<file path="src/rtl/tx_fc_credit_gate_pkg.sv">
// Shared types and helpers for the Tx flow-control credit gate.
package tx_fc_credit_gate_pkg;

    typedef enum logic [1:0] {
        FC_P   = 2'd0,
        FC_NP  = 2'd1,
        FC_CPL = 2'd2
    } fc_type_t;

    typedef enum logic [1:0] {
        FC_IDLE   = 2'd0,
        FC_INIT   = 2'd1,
        FC_ACTIVE = 2'd2
    } fc_state_t;

    localparam int FC_TYPES  = 3;
    localparam int LEN_MAX_W = 16;

    // Data credits are 4 DW units; a zero Length field encodes 2^len_w DW.
    function automatic logic [LEN_MAX_W:0] data_credits(
        input logic [LEN_MAX_W-1:0] len,
        input int                   len_w,
        input logic                 has_data
    );
        logic [LEN_MAX_W+2:0] dw;
        dw = (len == '0) ? ((LEN_MAX_W+3)'(1) << len_w) : (LEN_MAX_W+3)'(len);
        data_credits = has_data ? (LEN_MAX_W+1)'((dw + (LEN_MAX_W+3)'(3)) >> 2) : '0;
    endfunction

endpackage

</file>
<file path="src/rtl/tx_fc_pool.sv">
// One flow-control pool: advertised header/data limits, consumed counters
// and the infinite-credit flags latched at InitFC time.
module tx_fc_pool #(
    parameter int HDR_W  = 12,
    parameter int DATA_W = 16
) (
    input  logic              clk,
    input  logic              arst,
    input  logic              init_i,
    input  logic              upd_i,
    input  logic [HDR_W-1:0]  hdr_i,
    input  logic [DATA_W-1:0] data_i,
    input  logic [HDR_W-1:0]  hdr_use_i,
    input  logic [DATA_W-1:0] data_use_i,
    output logic [HDR_W-1:0]  hdr_lim_o,
    output logic [HDR_W-1:0]  hdr_cons_o,
    output logic              hdr_inf_o,
    output logic [DATA_W-1:0] data_lim_o,
    output logic [DATA_W-1:0] data_cons_o,
    output logic              data_inf_o,
    output logic              done_o
);

    logic [HDR_W-1:0]  hdr_lim_q,  hdr_lim_d;
    logic [HDR_W-1:0]  hdr_cons_q, hdr_cons_d;
    logic [DATA_W-1:0] data_lim_q,  data_lim_d;
    logic [DATA_W-1:0] data_cons_q, data_cons_d;
    logic              hdr_inf_q, hdr_inf_d;
    logic              data_inf_q, data_inf_d;
    logic              done_q, done_d;

    always_comb begin
        hdr_lim_d  = hdr_lim_q;
        data_lim_d = data_lim_q;
        hdr_inf_d  = hdr_inf_q;
        data_inf_d = data_inf_q;
        done_d     = done_q;
        // Only the first InitFC of a pool counts; later ones are dropped.
        if (init_i && !done_q) begin
            hdr_lim_d  = hdr_i;
            data_lim_d = data_i;
            hdr_inf_d  = (hdr_i == '0);
            data_inf_d = (data_i == '0);
            done_d     = 1'b1;
        end else if (upd_i) begin
            if (!hdr_inf_q)  hdr_lim_d  = hdr_i;
            if (!data_inf_q) data_lim_d = data_i;
        end
        hdr_cons_d  = hdr_cons_q + hdr_use_i;
        data_cons_d = data_cons_q + data_use_i;
    end

    always_ff @(posedge clk or negedge arst) begin
        if (!arst) begin
            hdr_lim_q   <= '0;
            hdr_cons_q  <= '0;
            data_lim_q  <= '0;
            data_cons_q <= '0;
            hdr_inf_q   <= 1'b0;
            data_inf_q  <= 1'b0;
            done_q      <= 1'b0;
        end else begin
            hdr_lim_q   <= hdr_lim_d;
            hdr_cons_q  <= hdr_cons_d;
            data_lim_q  <= data_lim_d;
            data_cons_q <= data_cons_d;
            hdr_inf_q   <= hdr_inf_d;
            data_inf_q  <= data_inf_d;
            done_q      <= done_d;
        end
    end

    assign hdr_lim_o   = hdr_lim_q;
    assign hdr_cons_o  = hdr_cons_q;
    assign hdr_inf_o   = hdr_inf_q;
    assign data_lim_o  = data_lim_q;
    assign data_cons_o = data_cons_q;
    assign data_inf_o  = data_inf_q;
    assign done_o      = done_q;

endmodule

</file>
<file path="src/rtl/tx_fc_credit_gate.sv">
// Tx flow-control credit gate: checks NUM_REQ candidates in priority order
// against per-pool credit limits and returns a registered prefix grant mask.
module tx_fc_credit_gate
    import tx_fc_credit_gate_pkg::*;
#(
    parameter int NUM_REQ       = 2,
    parameter int FC_HDR_WIDTH  = 12,
    parameter int FC_DATA_WIDTH = 16,
    parameter int LEN_WIDTH     = 10
) (
    input  logic                           clk,
    input  logic                           arst,
    input  logic                           init_valid,
    input  logic                           upd_valid,
    input  logic [1:0]                     fc_type,
    input  logic [FC_HDR_WIDTH-1:0]        fc_hdr,
    input  logic [FC_DATA_WIDTH-1:0]       fc_data,
    input  logic [NUM_REQ-1:0]             req_valid,
    input  logic [NUM_REQ*2-1:0]           req_type,
    input  logic [NUM_REQ-1:0]             req_has_data,
    input  logic [NUM_REQ*LEN_WIDTH-1:0]   req_len,
    output logic                           res_valid,
    output logic [NUM_REQ-1:0]             res_grant,
    output logic                           fc_ready
);

    localparam logic [FC_HDR_WIDTH-1:0]  HDR_HALF  = {1'b1, {(FC_HDR_WIDTH-1){1'b0}}};
    localparam logic [FC_DATA_WIDTH-1:0] DATA_HALF = {1'b1, {(FC_DATA_WIDTH-1){1'b0}}};

    // Modular fit test: the remaining slack must lie in the lower half of the ring.
    function automatic logic hdr_fits(input logic [FC_HDR_WIDTH-1:0] lim,
                                      input logic [FC_HDR_WIDTH-1:0] cons,
                                      input logic [FC_HDR_WIDTH-1:0] need,
                                      input logic inf);
        logic [FC_HDR_WIDTH-1:0] slack;
        slack = lim - (cons + need);
        return inf || (slack <= HDR_HALF);
    endfunction

    function automatic logic data_fits(input logic [FC_DATA_WIDTH-1:0] lim,
                                       input logic [FC_DATA_WIDTH-1:0] cons,
                                       input logic [FC_DATA_WIDTH-1:0] need,
                                       input logic inf);
        logic [FC_DATA_WIDTH-1:0] slack;
        slack = lim - (cons + need);
        return inf || (slack <= DATA_HALF);
    endfunction

    fc_state_t                state_q, state_d;
    logic                     res_valid_q;
    logic [NUM_REQ-1:0]       res_grant_q, grant_d;
    logic [FC_TYPES-1:0]      pool_done, seen_d;
    logic                     active;

    logic [FC_HDR_WIDTH-1:0]  hdr_lim  [FC_TYPES];
    logic [FC_HDR_WIDTH-1:0]  hdr_cons [FC_TYPES];
    logic [FC_DATA_WIDTH-1:0] data_lim  [FC_TYPES];
    logic [FC_DATA_WIDTH-1:0] data_cons [FC_TYPES];
    logic [FC_TYPES-1:0]      hdr_inf, data_inf;
    logic [FC_HDR_WIDTH-1:0]  use_hdr  [FC_TYPES];
    logic [FC_DATA_WIDTH-1:0] use_data [FC_TYPES];

    assign active = (state_q == FC_ACTIVE);

    for (genvar t = 0; t < FC_TYPES; t++) begin : g_pool
        tx_fc_pool #(
            .HDR_W  (FC_HDR_WIDTH),
            .DATA_W (FC_DATA_WIDTH)
        ) u_pool (
            .clk         (clk),
            .arst        (arst),
            .init_i      (init_valid && (fc_type == 2'(t))),
            .upd_i       (upd_valid && active && (fc_type == 2'(t))),
            .hdr_i       (fc_hdr),
            .data_i      (fc_data),
            .hdr_use_i   (use_hdr[t]),
            .data_use_i  (use_data[t]),
            .hdr_lim_o   (hdr_lim[t]),
            .hdr_cons_o  (hdr_cons[t]),
            .hdr_inf_o   (hdr_inf[t]),
            .data_lim_o  (data_lim[t]),
            .data_cons_o (data_cons[t]),
            .data_inf_o  (data_inf[t]),
            .done_o      (pool_done[t])
        );
        assign seen_d[t] = pool_done[t] || (init_valid && (fc_type == 2'(t)));
    end

    always_comb begin
        state_d = state_q;
        case (state_q)
            FC_IDLE:   if (init_valid) state_d = FC_INIT;
            FC_INIT:   if (&seen_d)    state_d = FC_ACTIVE;
            default:   state_d = state_q;
        endcase
    end

    // Prefix chain: use_* accumulate the credits of candidates granted so far,
    // which is both the cumulative requirement and the consumption to commit.
    always_comb begin
        logic                     blocked;
        logic                     fits;
        logic [1:0]               typ;
        logic [FC_DATA_WIDTH-1:0] need_data;
        grant_d   = '0;
        blocked   = !active;
        fits      = 1'b0;
        typ       = 2'd0;
        need_data = '0;
        for (int t = 0; t < FC_TYPES; t++) begin
            use_hdr[t]  = '0;
            use_data[t] = '0;
        end
        for (int i = 0; i < NUM_REQ; i++) begin
            typ       = req_type[2*i +: 2];
            need_data = FC_DATA_WIDTH'(data_credits(LEN_MAX_W'(req_len[LEN_WIDTH*i +: LEN_WIDTH]),
                                                    LEN_WIDTH, req_has_data[i]));
            fits = 1'b0;
            if (typ <= 2'(FC_CPL)) begin
                fits = hdr_fits(hdr_lim[typ], hdr_cons[typ], use_hdr[typ] + FC_HDR_WIDTH'(1), hdr_inf[typ])
                    && data_fits(data_lim[typ], data_cons[typ], use_data[typ] + need_data, data_inf[typ]);
            end
            if (req_valid[i]) begin
                if (!blocked && fits) begin
                    grant_d[i]     = 1'b1;
                    use_hdr[typ]   = use_hdr[typ] + FC_HDR_WIDTH'(1);
                    use_data[typ]  = use_data[typ] + need_data;
                end else begin
                    blocked = 1'b1;
                end
            end
        end
    end

    always_ff @(posedge clk or negedge arst) begin
        if (!arst) begin
            state_q     <= FC_IDLE;
            res_valid_q <= 1'b0;
            res_grant_q <= '0;
        end else begin
            state_q     <= state_d;
            res_valid_q <= |req_valid;
            res_grant_q <= grant_d;
        end
    end

    assign res_valid = res_valid_q;
    assign res_grant = res_grant_q;
    assign fc_ready  = active;

endmodule

</file>
<file path="config.mk">
export PLATFORM = asap7
export DESIGN_NAME = tx_fc_credit_gate
export DESIGN_NICKNAME = d
export VERILOG_FILES = /design/src/rtl/tx_fc_credit_gate_pkg.sv /design/src/rtl/tx_fc_pool.sv /design/src/rtl/tx_fc_credit_gate.sv
export SDC_FILE = /design/constraint.sdc
export NUM_CORES = 1
export LEC_CHECK = 0
export ABC_AREA = 1
export BUFFER_PORTS_ARGS = -buffer_cell BUFx2_ASAP7_75t_R
export CAP_MARGIN = 30
export CORE_ASPECT_RATIO = 0.9
export CORE_MARGIN = 1
export CORE_UTILIZATION = 55
export CORNER = WC
export CTS_BUF_LIST = BUFx4_ASAP7_75t_R
export DETAILED_ROUTE_END_ITERATION = 6
export PLACE_DENSITY_LB_ADDON = 0.12
export SLEW_MARGIN = 0
export SYNTH_ARGS = -nofsm -noshare
export SYNTH_HDL_FRONTEND = slang
export SYNTH_SLANG_ARGS = --single-unit
export TNS_END_PERCENT = 30
</file>
<file path="constraint.sdc">
# times in ps, capacitances in fF
create_clock -name clk -period 4750 [get_ports clk]
set_clock_uncertainty 20 [all_clocks]
set_input_delay 237.5 -clock clk [delete_from_list [all_inputs] [get_ports clk]]
set_output_delay 237.5 -clock clk [all_outputs]
set_load 0.5 [all_outputs]
</file>
==> key figures <==
Floorplan
  • # rows: 78
  • Die height: 23.34 µm
  • Io pins: 66
  • Core area: 498.1 µm²
  • Die area: 599.8 µm²
  • Initial Utilization: roughly 56%
  • Die width: 25.71 µm

Setup path
  • Crit. End Element: flip-flop
  • Worst R2R Setup Slack: 1939 ps
  • CP Data Required Time: 4826 ps
  • Worst Path Max Fanout: 56
  • Arrival @ worst endpoint: 3119 ps
  • CP Launch Point: req_type[1]
  • Crit Path Category: in2reg
  • CP Capture Point: g_pool[0].u_pool.hdr_cons_o[8]
  • Crit start category: input port
  • R2R depth: 55
  • CP dominant cell by count: NAND2x1
  • Max stage delay on crit path: 190 ps
  • Slowest-stage cell, CP: FAx1
  • Worst reg2reg startpoint: g_pool[2].u_pool.data_cons_o[2]
  • R2r endpoint: g_pool[0].u_pool.hdr_cons_o[8]

Cells and area
  • Antenna Diode Count: 0
  • P&R area growth vs syn: 5.661%
  • Nets@finish: 2646
  • Layout cell share with drive strength beyond 1: 17.63%
  • FILL cells: 2714

Global routing
  • GR M4 Demand/Resource: 3.745%
  • Largest net degree at the start of global routing: 75
  • Vias in the first global route: 18280
  • Most used routing layer: M2
  • M3 usage: 25.47%
  • First-pass GRT wire length: 9.990 mm
  • M2 Usage GRT: 34.01%
  • Total congestion overflow: 0
  • Tot GR Track Use: 13.34%

Synth
  • Synth area leader: DFFASRHQNx1
  • Yosys cell types: 44
  • Seq/Total Area, Yosys: 24.80%
  • Asr flop ratio synth: 100.0%
  • Commonest cells in the netlist: 439 x INVx1, 279 x NOR2x1, 203 x AO21x1
  • Top-count cell post-synth: INVx1
  • Cell Area, Synth: approximately 280 µm²
  • #FFs+latches synth: 182
  • Syn Area/Cell: between 0.1 and 0.15 µm²
  • Synth top area share: between 20% and 30%
  • Mapped Cells: 2352
  • Synth area leaders: DFFASRHQNx1 25%, NOR2x1 8.8%, INVx1 6.9%
  • Top FF cell, synth: DFFASRHQNx1
  • Synth warn: 1

Timing
  • Final Setup Violations: 0
  • Crit share post-route: roughly 64%
  • Minimum clock period: 3043 ps
  • Max-slew headroom: 19.78%
  • TNS Setup: 0 ps
  • Worst-Margin Slew: 256.7 ps
  • Final slew viol count: 0
  • RSZ-0062 raised after global routing: false
  • FMAX: 0.3286 GHz
  • WHS: 66.19 ps
  • Fin. Hold Viols: 0

Hold path
  • Tightest Hold Check Type: reg2reg
  • Hold depth: 1

Clocking
  • CTS hold repair buffers: 0
  • CTS tree: done
  • Root Driver: BUFx4
  • Clock transition at path regs: 48 ps
  • Sink Count: 182
  • Deepest clock path buffer count: 2
  • Htree depth: 4
  • Setup bufs post-CTS: 0
  • Post-CTS sizing: 0
  • Clk Latency, worst-skew pair: 135 ps
  • CTS buffer count: 17

Power and ir drop
  • VDD IR max: ~0.32 mV
  • LEAKAGE: between 2000 and 3000 nW
  • Total Power: 0.1973 mW
  • Power per cell area: ~670 nW/µm²

Routing
  • Drt first pass iters: 4
  • Wirelength per Cell: 2.418 µm
  • Vias per inst: 7.633
  • Final ANT Viol Nets: 0
  • Post-Route WL: 6.576 mm
  • Iter 0 DRT Violations: 380
  • Remaining DRCs: 0
  • Via count: 20760

Run status
  • Status: complete, no violations

Placed design
  • # port buffers: 65
  • Routability cong.: 0.6408
  • Dpl hpwl: 5.180 mm

Flow run
  • Max-capacitance violation count: 0
## registers in the layout (all words and copies together) (netlist names)
| signal | count |
|---|---|
| g_pool.u_pool.data_cons_o | 48 |
| g_pool.u_pool.hdr_cons_o | 36 |
| g_pool.u_pool.data_lim_o | 48 |
| res_grant | 2 |
| res_valid | 1 |
| g_pool.u_pool.data_inf_o | 3 |
| g_pool.u_pool.hdr_inf_o | 3 |
| g_pool.u_pool.done_o | 3 |
| g_pool.u_pool.hdr_lim_o | 36 |
| state_q | 2 |
## stage by stage
stage          cell area (µm²)  setup slack [ps]  util (%)  instances
6_report                 293.9              1707     59.00       2720
5_1_grt                  293.9              1646     59.00       2720
4_1_cts                  293.9              1758     59.00       2720
3_5_place_dp             290.0              1628     58.22       2689
3_3_place_gp             290.0              1673     58.22       2689
2_1_floorplan            286.1              1908         -       2533
## critical path: cells and delay by family
kind,cells,cell delay [ps]
xor gates and xnor gates,4,206
AOI/OAI and AO/OA,16,619
adders and majority gates,5,470
and+or+nand+nor,25,1027
buffers and inverters,9,485
## placed cells by master, fill, tap and decap left out, drive strengths merged, types with 79 or more instances in the layout
master     count
INV          455
NOR2         287
AO21         203
NAND2        199
DFFASRHQN    182
TIEHI        182
AOI21        130
OAI21        118
XOR2         109
BUF          102
AND3          92
NAND3         81
AND2          79
## layout make-up
cell class / instances / area [µm²] / area share [%]
tap: 156 / 4.549 / 1.548
clock buffer: 18 / 1.837 / 0.6251
timing repair buffer: 84 / 6.546 / 2.227
sequential: 182 / 68.99 / 23.47
tie: 182 / 7.961 / 2.709
clock inverter: 13 / 2.070 / 0.7044
multi-input combinational: 1640 / 182.3 / 62.03
inverter: 445 / 19.62 / 6.677
## worst min-delay path by stage
stage | from | to | slack (ps)
after floorplan | g_pool[1].u_pool.done_o | g_pool[1].u_pool.done_o | 60
after detailed placement | g_pool[1].u_pool.done_o | g_pool[1].u_pool.done_o | 67
final | g_pool[1].u_pool.done_o | g_pool[1].u_pool.done_o | 66
after global placement | g_pool[1].u_pool.done_o | g_pool[1].u_pool.done_o | 65
after CTS | g_pool[1].u_pool.done_o | g_pool[1].u_pool.done_o | 66
after global routing | g_pool[1].u_pool.done_o | g_pool[1].u_pool.done_o | 68
## layer usage
layer / share of wire, % / wire [µm]
M5: 1.4 / 95
M6: 0 / 0
M4: 13 / 871
M7: 0 / 0
M3: 46 / 3039
M2: 39 / 2570
## power breakdown
group / leakage (nW) / internal, mW / total [mW] / switching (mW)
Combinational: 2340 / 0.0516 / 0.127 / 0.0731
Clock: 54.7 / 0.00692 / 0.0216 / 0.0146
Sequential: 447 / 0.0407 / 0.0487 / 0.00751
## cells by family after synthesis
kind of cell / after synthesis / synth area share, %
other cells: 1 / 0.01572
fa+ha+maj: 36 / 2.537
buf+inv: 529 / 9.645
xor+xnor: 145 / 8.371
simple gates: 812 / 28.94
compound gates: 647 / 25.68
flops: 182 / 24.80
No activity file was read; power rests on OpenSTA's default activity.
